`config.mk`:
```
export PLATFORM = ihp-sg13g2
export DESIGN_NAME = counter_trace_decoder
export DESIGN_NICKNAME = d
export VERILOG_FILES = /design/src/rtl/counter_trace_decoder.sv
export SDC_FILE = /design/constraint.sdc
export NUM_CORES = 1
export LEC_CHECK = 0
export BUFFER_PORTS_ARGS = -buffer_cell sg13g2_buf_1
export CELL_PAD_IN_SITES_DETAIL_PLACEMENT = 2
export CELL_PAD_IN_SITES_GLOBAL_PLACEMENT = 2
export CORE_ASPECT_RATIO = 0.75
export CORE_UTILIZATION = 30
export CTS_CLUSTER_DIAMETER = 120
export CTS_CLUSTER_SIZE = 6
export DETAILED_ROUTE_END_ITERATION = 8
export HOLD_SLACK_MARGIN = 0.08
export PLACE_DENSITY_LB_ADDON = 0.1
export SYNTH_ARGS = -nofsm -noshare
export SYNTH_HDL_FRONTEND = slang
export SYNTH_SLANG_ARGS = --single-unit
```
`constraint.sdc`:
```
create_clock -name clk -period 1.6 [get_ports clk]
set_clock_uncertainty 0.2 [all_clocks]
set_input_delay 0.08 -clock clk [delete_from_list [all_inputs] [get_ports clk]]
set_output_delay 0.08 -clock clk [all_outputs]
set_load 0.03 [all_outputs]
```
`src/rtl/counter_trace_decoder.sv`:
```
// Decodes a sampled up/down/load counter stream into per-sample step events.
// Optional HOLD-run stall detection is enabled with `define COUNTER_TRACE_STALL_EN.
module counter_trace_decoder #(
  parameter int unsigned WIDTH       = 6,
  parameter int unsigned RUN_W       = 8,
  parameter int unsigned STALL_LIMIT = 16
) (
  input  logic             clk,
  input  logic             rst,
  input  logic             in_valid,
  input  logic [WIDTH-1:0] count_in,
  output logic             step_valid,
  output logic [1:0]       step_kind,
  output logic             dir_up,
  output logic             load_seen,
  output logic [WIDTH-1:0] load_value,
  output logic             wrap_up,
  output logic             wrap_down,
  output logic [RUN_W-1:0] run_len,
  output logic             locked,
  output logic             stalled
);

  if (WIDTH < 2 || WIDTH > 16 || RUN_W < 1 || STALL_LIMIT < 1) begin : g_param_check
    $error("counter_trace_decoder: illegal parameter value");
  end

  typedef enum logic {StIdle, StTrack} state_e;

  localparam logic [1:0] KindHold = 2'b00;
  localparam logic [1:0] KindUp   = 2'b01;
  localparam logic [1:0] KindDown = 2'b10;
  localparam logic [1:0] KindLoad = 2'b11;

  localparam logic [WIDTH-1:0] WOne = {{(WIDTH-1){1'b0}}, 1'b1};
  localparam logic [RUN_W-1:0] ROne = {{(RUN_W-1){1'b0}}, 1'b1};

  state_e           state_q;
  logic [WIDTH-1:0] prev_q;
  logic [WIDTH-1:0] diff;
  logic [1:0]       kind_d;
  logic [RUN_W-1:0] run_inc;

  // Modulo-2^WIDTH difference falls out of the fixed-width subtraction.
  assign diff = count_in - prev_q;

  always_comb begin
    kind_d = KindLoad;
    if (diff == '0) begin
      kind_d = KindHold;
    end else if (diff == WOne) begin
      kind_d = KindUp;
    end else if (diff == '1) begin
      kind_d = KindDown;
    end
  end

  assign run_inc = (run_len == '1) ? run_len : run_len + ROne;
  assign locked  = (state_q == StTrack);

  always_ff @(posedge clk or negedge rst) begin
    if (!rst) begin
      state_q    <= StIdle;
      prev_q     <= '0;
      step_valid <= 1'b0;
      step_kind  <= KindHold;
      dir_up     <= 1'b0;
      load_seen  <= 1'b0;
      load_value <= '0;
      wrap_up    <= 1'b0;
      wrap_down  <= 1'b0;
      run_len    <= '0;
    end else begin
      step_valid <= 1'b0;
      load_seen  <= 1'b0;
      wrap_up    <= 1'b0;
      wrap_down  <= 1'b0;
      if (in_valid) begin
        prev_q <= count_in;
        unique case (state_q)
          StIdle: state_q <= StTrack;
          StTrack: begin
            step_valid <= 1'b1;
            step_kind  <= kind_d;
            unique case (kind_d)
              KindUp: begin
                dir_up  <= 1'b1;
                run_len <= dir_up ? run_inc : ROne;
                wrap_up <= (prev_q == '1);
              end
              KindDown: begin
                dir_up    <= 1'b0;
                run_len   <= dir_up ? ROne : run_inc;
                wrap_down <= (prev_q == '0);
              end
              KindLoad: begin
                load_seen  <= 1'b1;
                load_value <= count_in;
                run_len    <= '0;
              end
              default: ;
            endcase
          end
          default: state_q <= StIdle;
        endcase
      end
    end
  end

`ifdef COUNTER_TRACE_STALL_EN
  localparam int unsigned StallW = $clog2(STALL_LIMIT + 1);
  localparam logic [StallW-1:0] StallMax = StallW'(STALL_LIMIT);

  logic [StallW-1:0] stall_cnt_q, stall_cnt_d;

  always_comb begin
    stall_cnt_d = stall_cnt_q;
    if (in_valid && state_q == StTrack) begin
      if (kind_d == KindHold) begin
        if (stall_cnt_q != StallMax) begin
          stall_cnt_d = stall_cnt_q + 1'b1;
        end
      end else begin
        stall_cnt_d = '0;
      end
    end
  end

  always_ff @(posedge clk or negedge rst) begin
    if (!rst) begin
      stall_cnt_q <= '0;
      stalled     <= 1'b0;
    end else begin
      stall_cnt_q <= stall_cnt_d;
      stalled     <= (stall_cnt_d == StallMax);
    end
  end
`else
  assign stalled = 1'b0;
`endif

endmodule

```
# --- Word-level counts from Yosys, hierarchy flattened ---
# Cells that the tools add are included.
totals:
  out_inout_bits: 23
  ff_bits: 28
  word_cells: 46
classes:
  eq_ne: 7
  muxes: 19
  n_reduce_logical: 8
  n_addsub: 2
op_table:
  columns: ["op", "count"]
  rows:
  - ["8-bit 2-to-1 mux", 3]
  - ["8-bit case mux with 3 select lines", 1]
  - ["6-bit equality test, second input constant", 2]
  - ["6-bit zero test", 2]
  - ["1-bit 2-to-1 mux", 12]
  - ["3-bit AND reduction", 3]
  - ["8-bit by 1-bit adder with 8-bit output, second input constant", 1]
  - ["8-bit equality test, second input constant", 1]
  - ["6-bit by 1-bit equality test with 1-bit output, second input constant", 1]
  - ["6-bit subtractor", 1]
  - ["2-bit equality test, second input constant", 2]
  - ["2-bit 2-to-1 mux", 2]
  - ["3-bit nonzero test", 1]
  - ["2-bit by 1-bit equality test with 1-bit output, second input constant", 1]
  - ["1-bit case mux with 2 select lines", 1]
  - ["2-bit AND reduction", 1]
  - ["2-bit nonzero test", 1]

# --- Depth between registers and ports, before layout ---
# Gate-level depths: netlist of the first run.
depth:
  depth_word: 9
  depth_mapped: 10
  ltp_nobuf: 8

# --- Least setup slack after synthesis of the first run ---
# Ideal clock, no wire load.
synth_path:
  kind: "register to register"
  start: "register prev_q[1]"
  end: "register load_value[0]"
  path_buffers: 1
  t_arrival_ps: 1364
  path_stages_with_launch: 9
  setup_time_ps: 122
  path_slack_ps: -86
  path_cell_list: "dfrbpq_1 > buf_8 > nor2b_2 > a221oi_1 > nand4_1 > mux2_2 > a22oi_1 > nor3_2 > mux2_1"
synth_between:
  elab_chain_cells: 7
  word_cells_on_any_way: 9
  cone_classes: "add/sub (1); eq/ne (3); mux (3); reduce/logical (2)"
synth_lines:
  columns: ["item", "line_no", "source"]
  rows:
  - ["start, declared", "39", "logic [WIDTH-1:0] prev_q;"]
  - ["start signal, assigned", "79", "prev_q <= count_in;"]
  - ["6-bit subtractor *", "45", "assign diff = count_in - prev_q;"]
  - ["6-bit equality test", "53", "end else if (diff == '1) begin"]
  - ["1-bit 2-to-1 mux", "53", null]
  - ["2-bit 2-to-1 mux", "51", "end else if (diff == WOne) begin"]
  - ["2-bit 2-to-1 mux *", "49", "if (diff == '0) begin"]
  - ["2-bit equality test *", "85", "unique case (kind_d)"]
  - ["3-bit AND reduction (no source line) *", null, null]
  - ["end signal, assigned", "98", "load_value <= count_in;"]
  - ["end, declared", "16", "output logic [WIDTH-1:0] load_value,"]
# Every way passes the cells marked *; elsewhere a longest branch is shown, timed or not.
# A chain may end at the register's enable or synchronous reset.

# --- Final worst setup path of the first run ---
layout_path:
  start: "register prev_q[1]"
  end: "register run_len[0]"
layout_between:
  elab_chain_cells: 8
  word_cells_on_any_way: 13
  cone_classes: "add/sub (1); eq/ne (5); mux (4); reduce/logical (3)"
layout_lines:
  columns: ["item", "line_no", "source"]
  rows:
  - ["6-bit subtractor *", "45", null]
  - ["6-bit equality test", "53", null]
  - ["1-bit 2-to-1 mux", "53", null]
  - ["2-bit 2-to-1 mux", "51", null]
  - ["2-bit 2-to-1 mux *", "49", null]
  - ["2-bit equality test or 2-bit by 1-bit equality test with 1-bit output (tied branches)", "85", null]
  - ["3-bit nonzero test (no source line)", null, null]
  - ["3-bit AND reduction (no source line)", null, null]
  - ["end signal, assigned", "88", "run_len <= dir_up ? run_inc : ROne;"]
  - ["end signal, assigned", "93", "run_len <= dir_up ? ROne : run_inc;"]
  - ["end, declared", "19", "output logic [RUN_W-1:0] run_len,"]
# Marked as above.

==> results of run 1 <==
## sequential cells by signal (all words and copies together), names as in the netlist
signal      flops
dir_up          1
load_seen       1
load_value      6
locked          1
prev_q          6
run_len         8
step_kind       2
step_valid      1
wrap_down       1
wrap_up         1
## worst max-delay path by stage
stage | from | endpoint | depth (start not counted)
floorplan | prev_q[1] | load_value[0] | 9
global placement | count_in[1] | step_kind[0] | 11
detailed placement | count_in[1] | run_len[3] | 10
CTS | prev_q[1] | run_len[6] | 11
global route | prev_q[0] | run_len[3] | 11
finish | prev_q[1] | run_len[0] | 11
## metal layers
| layer | wire length (um) | share of wire [%] | global-route usage [%] |
|---|---|---|---|
| Metal5 | 0 | 0 | 0 |
| Metal4 | 75 | 1.0 | 0 |
| Metal3 | 3490 | 47 | 9.38 |
| Metal2 | 3830 | 52 | 13.9 |
## power by group through the flow
stage	sequential, mW	clock [mW]	combinational [mW]
after CTS	1.03	0.311	0.343
after detailed placement	1.04	0	0.320
after global placement	1.03	0	0.311
final	1.02	0.297	0.361
after global routing	1.03	0.332	0.393
after floorplan	1.07	0	0.164
## cells in the final DEF, fill, tap and decap left out, types with 8 or more instances in the layout
| cell type | instances |
|---|---|
| sg13g2_buf_2 | 12 |
| sg13g2_mux2_1 | 13 |
| sg13g2_a221oi_1 | 9 |
| sg13g2_o21ai_1 | 8 |
| sg13g2_nand3_1 | 14 |
| sg13g2_buf_1 | 78 |
| sg13g2_inv_1 | 12 |
| sg13g2_dlygate4sd3_1 | 9 |
| sg13g2_dfrbpq_1 | 26 |
## worst reg2reg max path, stage by stage, from the launching register on
cell and delay, ns:
sg13g2_dfrbpq_2 0.20, sg13g2_nor2b_2 0.10, sg13g2_buf_2 0.09, sg13g2_a221oi_1 0.15, sg13g2_nand4_1 0.15, sg13g2_mux2_2 0.18, sg13g2_a22oi_1 0.16, sg13g2_buf_2 0.15
sg13g2_buf_8 0.08, sg13g2_inv_4 0.02, sg13g2_a22oi_1 0.08, sg13g2_mux2_1 0.11
## through the flow
step	setup WS, ns	hold WS [ns]
after floorplan	-0.0639	-0.0230
after global placement	-0.124	0.0813
after detailed placement	-0.186	0.0914
after CTS	-0.169	0.121
after global routing	-0.293	0.139
final	-0.174	0.117
## kinds of logic (layout without fill, tap and decap cells)
| logic type | after synthesis | count (layout) | share of synthesized area, % |
|---|---|---|---|
| AND/OR/NAND/NOR | 66 | 66 | 22.4 |
| other | 1 | 1 | 0.249 |
| AO/OA/AOI/OAI | 25 | 25 | 10.0 |
| flip-flops | 28 | 28 | 47.1 |
| XOR/XNOR | 4 | 4 | 1.99 |
| multiplexers | 18 | 18 | 11.5 |
| buffers and inverters | 21 | 121 | 6.67 |
## layout make-up
| class | count | area share (%) |
|---|---|---|
| Sequential cell | 28 | 36.1 |
| Multi-Input combinational cell | 113 | 35.9 |
| Timing Repair Buffer | 100 | 23.3 |
| Clock buffer | 8 | 2.48 |
| Inverter | 13 | 2.00 |
| Tie cell | 1 | 0.191 |
## what timing repair did
item,in CTS,in global routing
setup buffers,7,10
pin swaps,16,16
gates resized for setup,7,13
hold endpoints to repair,27,0
endpoints found under the setup margin,19,20
hold buffers,9,0
==> impl_metrics.py, run 1 <==
metrics = {
    "run_status": {
        "status": "complete, but fails checks",
        "failed_checks": "setup timing",
    },
    "placed_design": {
        "place.port_buffers": 30,
        "globalplace.congestion": 0.472,
        "dpl-instance-area_um2": 3380,
        "numPlacedInstances": 231,
        "dp.final_hpwl_um": 5440,
    },
    "power_and_ir_drop": {
        "ir_drop_v": 0.00436,
        "sequentialPowerShare_pct": 60.9,
        "clock_power_share_pct": 17.6,
        "net-switching-power_mw": 0.386,
        "totalPowerFinal_mw": 1.68,
        "p_sw_share_pct": 23.0,
        "cellLeakagePower_nw": 363,
        "p_int_mw": 1.30,
        "comb_power_share_pct": 21.4,
        "power_density_cells_nw_per_um2": 442,
    },
    "yosys": {
        "main_synth_ff_type": "sg13g2_dfrbpq_1",
        "synth_largest_area_cell": "sg13g2_dfrbpq_1",
        "ys_top_cells_by_area": "sg13g2_dfrbpq_1 (47%), sg13g2_mux2_1 (8.1%), sg13g2_a221oi_1 (4.5%)",
        "synth_area_per_inst_um2": 17.9,
        "ys.warnings.count": 1,
        "ys_seq_area_share_pct": 47.1,
        "synth_top_area_share_pct": 47.1,
        "netlist_top_cells_count": "sg13g2_dfrbpq_1 (28), sg13g2_nand3_1 (14), sg13g2_inv_1 (13), sg13g2_mux2_1 (13), sg13g2_a221oi_1 (9)",
        "yosys_register_bits": 28,
        "yosys.cell_types.count": 34,
        "synth_fp_nets": 172,
        "synthMostInstantiatedCell": "sg13g2_dfrbpq_1",
        "netlist_area_um2": 2910,
        "post_synth_inst_count": 163,
    },
    "timing": {
        "setup_total_negative_slack_ns": -2.86,
        "min_period_over_period_pct": 111,
        "shortest_period_the_worst_path_allows_ns": 1.77,
        "max_clock_freq_mhz": 564,
        "setup_slack_ns": -0.174,
        "hold_violations": 0,
        "rsz_0062_raised_after_global_routing": "yes",
        "max_fanout_violation_count": 0,
        "worst_slew_margin_rel_pct": 90.1,
        "setup_violations": 19,
        "timing_worst_slew_pin_value_ns": 0.249,
        "final_max_slew_viol_count": 0,
    },
    "detailed_routing": {
        "drt_iter0_markers": 101,
        "drc": 0,
        "routed_via_density": 6.02,
        "drt.antenna.violating_nets": 0,
        "vias": 1582,
        "drt_first_pass_iters": 4,
        "routed_wl_um": 7400,
        "wl_per_cell_um": 28.1,
    },
    "floorplan": {
        "initial_utilization_pct": 30.9,
        "width_of_the_die_um": 149,
        "die_height_um": 120,
        "design.portCount": 32,
        "floorplan.die_area_um2": 17900,
        "core_area_um2": 9420,
        "well_tap_count": 0,
        "num_rows": 22,
    },
    "setup_path": {
        "crit_path_end_kind": "flip-flop",
        "crit-reg2reg-launch": "prev_q[1]",
        "critPathMaxStageDelay_ns": 0.20,
        "critPathRequiredTime_ns": 1.49,
        "cp_cell_sequence": "nor2b_2, buf_2, a221oi_1, nand4_1, mux2_2, a22oi_1, buf_2, buf_8, inv_4, a22oi_1, mux2_1",
        "worst_path_max_delay_cell": "sg13g2_dfrbpq_2",
        "setup.worst_path.class": "reg -> reg",
        "rrSetupSlack_ns": -0.17,
        "data_arrival_time_of_the_critical_path_ns": 1.66,
        "critical_path.n_buffers_inverters": 4,
        "cp-start-kind": "flip-flop",
        "worst-r2r-cell-count": 11,
        "worst_path_dominant_cell_family": "compound AO/OA/AOI/OAI gates",
        "crit-reg2reg-capture": "run_len[0]",
        "critical_path.max_fanout": 4,
    },
    "global_route": {
        "globalRoute.totalOverflow": 0,
        "grtUsageTotal_pct": 5.68,
        "grt_max_degree": 9,
        "grt_antenna_before_repair": 0,
        "grt_pass1_vias": 1734,
        "first_pass_grt_wire_length_um": 11500,
    },
    "clock_tree": {
        "path_clk_slew_ns": 0.06,
        "cts_tree": "done",
        "clock_tree.buffer_depth": 2,
        "clockRootBuffer": "sg13g2_buf_4",
        "numCtsBuffers": 5,
        "htree_num_levels": 2,
        "worst_skew_pair.late_latency_ns": 0.20,
        "tritoncts_num_sinks": 28,
    },
    "finish": {
        "multi_input_comb_area_um2": 1370,
        "layout-drive-gt1-share_pct": 15.2,
        "finish.net_count": 271,
        "area_growth_syn_to_layout_pct": 30.7,
        "n_fill_cell": 651,
        "finalNonFillerCells": 263,
        "post-route-util_pct": 40.4,
        "area_of_all_placed_cells_without_fillers_um2": 3800,
        "seqCellArea_um2": 1380,
        "antenna_cells_inserted": 0,
    },
    "hold_path": {
        "worstHoldEndpoint": "step_kind[0]",
        "min_path_type": "reg -> reg",
        "min_delay_path_depth": 2,
        "timing.hold.worst.start": "step_kind[0]",
    },
    "job": {
        "maxCapViolCount": 0,
    },
}
No activity file was read; power rests on OpenSTA's default activity.
==> run 2, diff against run 1 <==
--- a/config.mk
+++ b/config.mk
@@ -15,6 +15,7 @@
 export DETAILED_ROUTE_END_ITERATION = 8
 export HOLD_SLACK_MARGIN = 0.08
 export PLACE_DENSITY_LB_ADDON = 0.1
+export RECOVER_POWER = 25
 export SYNTH_ARGS = -nofsm -noshare
 export SYNTH_HDL_FRONTEND = slang
 export SYNTH_SLANG_ARGS = --single-unit
==> constraint.sdc (replaced) <==
create_clock -name clk -period 1.6 [get_ports clk]
set_clock_uncertainty 0.2 [all_clocks]
set_input_delay 0.16 -clock clk [delete_from_list [all_inputs] [get_ports clk]]
set_output_delay 0.16 -clock clk [all_outputs]
set_load 0.03 [all_outputs]
==> impl_metrics.py, run 2 (same netlist as run 1, synthesis figures left out) <==
metrics = {
    "global_route": {
        "grt_antenna_before_repair": 0,
        "globalRoute.totalOverflow": 0,
        "gr-max-usage-layer": "Metal2",
        "first_pass_grt_wire_length_um": 11500,
        "grt_pass1_vias": 1733,
        "grt_max_degree": 9,
        "groute.layer.metal2.usage_pct": 13.8,
        "grt_metal4_usage_pct": 0,
        "grt_util_metal3_pct": 9.38,
        "grtUsageTotal_pct": 5.66,
    },
    "timing": {
        "rsz_0062_raised_after_global_routing": "yes",
        "min_period_over_period_pct": 112,
        "timing_worst_slew_pin_value_ns": 0.238,
        "setup_slack_ns": -0.194,
        "worst_slew_margin_rel_pct": 90.5,
        "setup_violations": 18,
        "final_max_slew_viol_count": 0,
        "max_fanout_violation_count": 0,
        "max_clock_freq_mhz": 557,
        "shortest_period_the_worst_path_allows_ns": 1.79,
        "hold_violations": 0,
    },
    "setup_path": {
        "worst_path_max_delay_cell": "sg13g2_a221oi_1",
        "crit-reg2reg-launch": "prev_q[0]",
        "cp-start-kind": "flip-flop",
        "critical_path.n_buffers_inverters": 3,
        "cp_cell_sequence": "nor2b_2, a21oi_2, o21ai_1, buf_1, mux2_2, a22oi_1, buf_1, a221oi_1, buf_4, a221oi_1",
        "data_arrival_time_of_the_critical_path_ns": 1.66,
        "worst_path_dominant_cell_family": "compound AO/OA/AOI/OAI gates",
        "setup.worst_path.class": "reg -> reg",
        "critPathRequiredTime_ns": 1.47,
        "critPathLaunch": "prev_q[0]",
        "crit_path_end_kind": "flip-flop",
        "critical_path.max_fanout": 7,
        "critPathMaxStageDelay_ns": 0.23,
    },
    "floorplan": {
        "die_height_um": 120,
        "width_of_the_die_um": 149,
        "design.portCount": 32,
        "initial_utilization_pct": 30.9,
        "floorplan.die_area_um2": 17900,
        "core_area_um2": 9420,
        "num_rows": 22,
        "well_tap_count": 0,
    },
    "finish": {
        "antenna_cells_inserted": 0,
        "finish.net_count": 277,
        "layout-drive-gt1-share_pct": 13.8,
        "top_regs": "run_len: 8 flops, load_value: 6 flops, prev_q: 6 flops",
        "seqCellArea_um2": 1380,
        "top_register": "run_len",
        "multi_input_comb_area_um2": 1370,
        "n_fill_cell": 664,
        "area_of_all_placed_cells_without_fillers_um2": 3780,
        "mostFrequentLayoutCell": "sg13g2_buf_1",
        "area_growth_syn_to_layout_pct": 29.8,
        "layout_common_cells": "sg13g2_buf_1 (95), sg13g2_dfrbpq_1 (26), sg13g2_nand3_1 (14), sg13g2_mux2_1 (13), sg13g2_inv_1 (12)",
        "finalNonFillerCells": 269,
        "largest_register_ffs": 8,
    },
    "placed_design": {
        "dp.final_hpwl_um": 5700,
        "dp_slack_ns": -0.270,
        "place.port_buffers": 30,
        "dpl-instance-area_um2": 3450,
        "numPlacedInstances": 242,
        "globalplace.congestion": 0.469,
    },
    "detailed_routing": {
        "wl_per_cell_um": 27.3,
        "vias": 1568,
        "drt.antenna.violating_nets": 0,
        "route.metal4.wl_um": 72,
        "wl_metal2_um": 3840,
        "routed_via_density": 5.83,
        "drt_first_pass_iters": 4,
        "routed_wl_um": 7350,
        "drc": 0,
        "metal3_wirelength_um": 3430,
        "drt_iter0_markers": 55,
    },
    "power_and_ir_drop": {
        "cellLeakagePower_nw": 360,
        "power_density_cells_nw_per_um2": 442,
        "totalPowerFinal_mw": 1.67,
        "ir_drop_v": 0.00469,
    },
    "clock_tree": {
        "clockRootBuffer": "sg13g2_buf_4",
        "cts_tree": "done",
        "numCtsBuffers": 5,
        "path_clk_slew_ns": 0.05,
        "clock_tree.buffer_depth": 2,
        "worst_skew_pair.late_latency_ns": 0.19,
        "htree_num_levels": 2,
        "tritoncts_num_sinks": 28,
    },
    "hold_path": {
        "min_path_type": "in -> reg",
        "timing.hold.worst.start": "count_in[3]",
    },
    "run_status": {
        "failed_checks": "setup timing",
        "status": "complete, but fails checks",
    },
    "job": {
        "maxCapViolCount": 0,
    },
}
run 2: where the power goes:
part           total [mW]  internal, mW  switching (mW)
sequential           1.02          1.00          0.0243
combinational       0.366         0.162           0.204
clock               0.283         0.137           0.146
run 2: cell type report:
cell class | instances | area share [%]
Timing Repair Buffer | 106 | 22.8
Sequential cell | 28 | 36.4
Clock buffer | 8 | 2.50
Multi-Input combinational cell | 113 | 36.2
Tie cell | 1 | 0.192
Inverter | 13 | 1.92
run 2: worst paths after layout:
path                                end  slack, ns  cells after the start
setup / recovery             run_len[4]      -0.19                     10
hold / removal                prev_q[3]       0.09                      3
setup reg to reg             run_len[4]      -0.19                     10
hold reg to reg            step_kind[1]       0.11                      2
max in group asynchronous     prev_q[2]       0.75                      3
min in group asynchronous    run_len[4]       0.15                      2
run 2: worst register-to-register path, stage delays in order, from the launching register on:
cell and delay, ns:
sg13g2_dfrbpq_2 0.19, sg13g2_nor2b_2 0.16, sg13g2_a21oi_2 0.12, sg13g2_o21ai_1 0.15, sg13g2_buf_1 0.11, sg13g2_mux2_2 0.11, sg13g2_a22oi_1 0.06, sg13g2_buf_1 0.09
sg13g2_a221oi_1 0.23, sg13g2_buf_4 0.19, sg13g2_a221oi_1 0.05
run 2: metal layers:
layer	part of all wire (%)	vias up
Metal3	47	20
Metal1	-	821
Metal5	0	-
Metal4	0.98	0
Metal2	52	727
run 2: per-stage QoR:
stage | TNS [ns] | hold slack [ns] | util (%)
2_1_floorplan | -0.654 | 0.0570 | -
3_3_place_gp | -2.03 | 0.0854 | 36.6
3_5_place_dp | -3.60 | 0.0957 | 36.6
4_1_cts | -1.69 | 0.0903 | 39.4
5_1_grt | -4.69 | 0.104 | 40.1
6_report | -2.47 | 0.0941 | 40.1
run 2: repair_timing:
action / 4_1_cts / 5_1_grt
setup buffers: 12 / 5
hold endpoints to repair: 5 / 0
pin swaps: 11 / 9
hold buffers: 3 / 0
endpoints found under the setup margin: 18 / 20
resized for setup: 6 / 9
==> run 3, diff against run 2 <==
==> constraint.sdc (replaced) <==
create_clock -name clk -period 1.7 [get_ports clk]
set_clock_uncertainty 0.2 [all_clocks]
set_input_delay 0.17 -clock clk [delete_from_list [all_inputs] [get_ports clk]]
set_output_delay 0.17 -clock clk [all_outputs]
set_load 0.03 [all_outputs]
==> impl_metrics.py, run 3 (same netlist as run 1, synthesis figures left out) <==
metrics = {
    "detailed_routing": {
        "drt_iter0_markers": 61,
        "drt.antenna.violating_nets": 0,
        "drt_first_pass_iters": 4,
        "vias": 1518,
        "wl_per_cell_um": 28.4,
        "routed_wl_um": 7150,
        "drc": 0,
        "routed_via_density": 6.02,
    },
    "setup_path": {
        "critPathLaunch": "prev_q[0]",
        "crit-reg2reg-launch": "prev_q[0]",
        "rrSetupSlack_ns": -0.10,
        "path_depth": 13,
        "setup.worst_path.class": "reg -> reg",
        "critPathMaxStageDelay_ns": 0.19,
        "cp-start-kind": "flip-flop",
        "crit_end": "run_len[7]",
        "crit-reg2reg-capture": "run_len[7]",
        "worst_path_max_delay_cell": "sg13g2_dfrbpq_1",
        "critical_path.n_buffers_inverters": 5,
        "worst_path_dominant_cell_family": "buffers and inverters",
        "critPathMostFrequentCell": "sg13g2_buf_1",
        "worst-r2r-cell-count": 13,
        "cp_cell_sequence": "nor2b_2, buf_1, a221oi_1, buf_2, o21ai_1, nand2_1, mux2_2, nand3_1, buf_2, buf_1, buf_1, nand4_1, a21oi_2",
        "crit_path_end_kind": "flip-flop",
        "critPathRequiredTime_ns": 1.57,
        "critical_path.max_fanout": 5,
        "data_arrival_time_of_the_critical_path_ns": 1.67,
    },
    "clock_tree": {
        "tritoncts_num_sinks": 28,
        "path_clk_slew_ns": 0.05,
        "cts_tree": "done",
        "htree_num_levels": 2,
        "worst_skew_pair.late_latency_ns": 0.19,
        "numCtsBuffers": 5,
        "clockRootBuffer": "sg13g2_buf_4",
        "clock_tree.buffer_depth": 2,
    },
    "power_and_ir_drop": {
        "cellLeakagePower_nw": 374,
        "p_int_mw": 1.19,
        "sequentialPowerShare_pct": 62.8,
        "totalPowerFinal_mw": 1.53,
        "ir_drop_v": 0.00526,
        "clock_power_share_pct": 15.7,
        "net-switching-power_mw": 0.340,
        "p_sw_share_pct": 22.2,
        "power_density_cells_nw_per_um2": 423,
        "comb_power_share_pct": 21.5,
    },
    "global_route": {
        "grt_metal4_usage_pct": 0,
        "grt_util_metal3_pct": 9.11,
        "groute.layer.metal2.usage_pct": 13.7,
        "grt_max_degree": 9,
        "first_pass_grt_wire_length_um": 11300,
        "grt_antenna_before_repair": 0,
        "globalRoute.totalOverflow": 0,
        "grt_pass1_vias": 1725,
        "gr-max-usage-layer": "Metal2",
        "grtUsageTotal_pct": 5.56,
    },
    "timing": {
        "hold_violations": 0,
        "setup_slack_ns": -0.100,
        "setup_total_negative_slack_ns": -1.22,
        "max_fanout_violation_count": 0,
        "shortest_period_the_worst_path_allows_ns": 1.80,
        "final_max_slew_viol_count": 0,
        "min_period_over_period_pct": 106,
        "rsz_0062_raised_after_global_routing": "yes",
        "worst_slew_margin_rel_pct": 90.5,
        "setup_violations": 16,
        "timing_worst_slew_pin_value_ns": 0.238,
        "max_clock_freq_mhz": 555,
    },
    "finish": {
        "antenna_cells_inserted": 0,
        "top_regs": "run_len: 8 flops, load_value: 6 flops, prev_q: 6 flops",
        "layout-drive-gt1-share_pct": 12.7,
        "n_fill_cell": 646,
        "largest_register_ffs": 8,
        "area_growth_syn_to_layout_pct": 24.4,
        "finish.net_count": 263,
        "layout_common_cells": "sg13g2_buf_1 (80), sg13g2_dfrbpq_1 (27), sg13g2_nand3_1 (14), sg13g2_mux2_1 (13), sg13g2_inv_1 (12)",
        "top_register": "run_len",
        "mostFrequentLayoutCell": "sg13g2_buf_1",
    },
    "placed_design": {
        "dp_slack_ns": -0.171,
        "globalplace.congestion": 0.466,
        "dp.final_hpwl_um": 5650,
        "place.port_buffers": 30,
    },
    "floorplan": {
        "width_of_the_die_um": 149,
        "floorplan.die_area_um2": 17900,
        "initial_utilization_pct": 30.9,
        "num_rows": 22,
        "design.portCount": 32,
        "well_tap_count": 0,
        "die_height_um": 120,
        "core_area_um2": 9420,
    },
    "job": {
        "maxCapViolCount": 0,
    },
    "hold_path": {
        "min_path_type": "in -> reg",
    },
    "run_status": {
        "failed_checks": "setup timing",
        "status": "complete, but fails checks",
    },
}
[run 3: cell types whose count changed in the layout (fill, tap and decap cells not counted), moves of 2 or more]
cell,before,now
sg13g2_nand2b_1,0,2
sg13g2_buf_1,95,80
sg13g2_nor2b_1,5,7
sg13g2_dlygate4sd3_1,3,1
sg13g2_nor2b_2,4,2
sg13g2_buf_4,8,6
sg13g2_nand2b_2,2,0
[run 3: how the worst min path moves through the flow]
stage / startpoint / to / depth (start not counted)
2_1_floorplan: rst / dir_up / 0
3_3_place_gp: step_kind[1] / step_kind[1] / 2
3_5_place_dp: run_len[5] / run_len[5] / 2
4_1_cts: count_in[5] / load_value[5] / 3
5_1_grt: count_in[1] / load_value[1] / 3
6_report: count_in[5] / load_value[5] / 3
[run 3: power by group through the flow]
| stage | Combinational [mW] | Sequential, mW | Clock [mW] |
|---|---|---|---|
| after floorplan | 0.154 | 1.01 | 0 |
| after global placement | 0.291 | 0.971 | 0 |
| after detailed placement | 0.303 | 0.975 | 0 |
| after CTS | 0.319 | 0.963 | 0.251 |
| after global routing | 0.364 | 0.966 | 0.273 |
| final | 0.329 | 0.962 | 0.241 |
[run 3: what timing repair did]
item | 4_1_cts | 5_1_grt
setup buffers | 10 | 6
gates resized for setup | 6 | 5
hold buffers | 1 | 0
pin swaps | 16 | 15
hold endpoints to repair | 4 | 0
setup endpoints to repair | 16 | 20
[run 3: cell type report]
type | count | area, um2 | share of cell area [%]
Clock buffer | 5 | 72.6 | 2.00
Inverter | 13 | 72.6 | 2.00
Multi-Input combinational cell | 113 | 1350 | 37.3
Sequential cell | 28 | 1370 | 37.9
Tie cell | 1 | 7.26 | 0.200
Timing Repair Buffer | 92 | 746 | 20.6
[run 3: per-layer routing]
| metal | share of wire, % | wire length (um) |
|---|---|---|
| Metal2 | 52 | 3720 |
| Metal3 | 47 | 3330 |
| Metal4 | 1.3 | 96 |
| Metal5 | 0 | 0 |
[run 3: worst min-delay path, delay by kind of cell]
family / cells / cell delay (ns)
buffers and inverters: 2 / 0.16
muxes: 1 / 0.12
[run 3: per-stage QoR]
stage | utilization (%) | area, um2 | hold slack [ns] | std cells
global placement | 36.2 | 3410 | 0.0823 | 234
detailed placement | 36.2 | 3410 | 0.104 | 234
CTS | 37.9 | 3570 | 0.0867 | 248
global route | 38.5 | 3620 | 0.0984 | 252
finish | 38.5 | 3620 | 0.0858 | 252
floorplan | - | 2910 | 0.0670 | 163
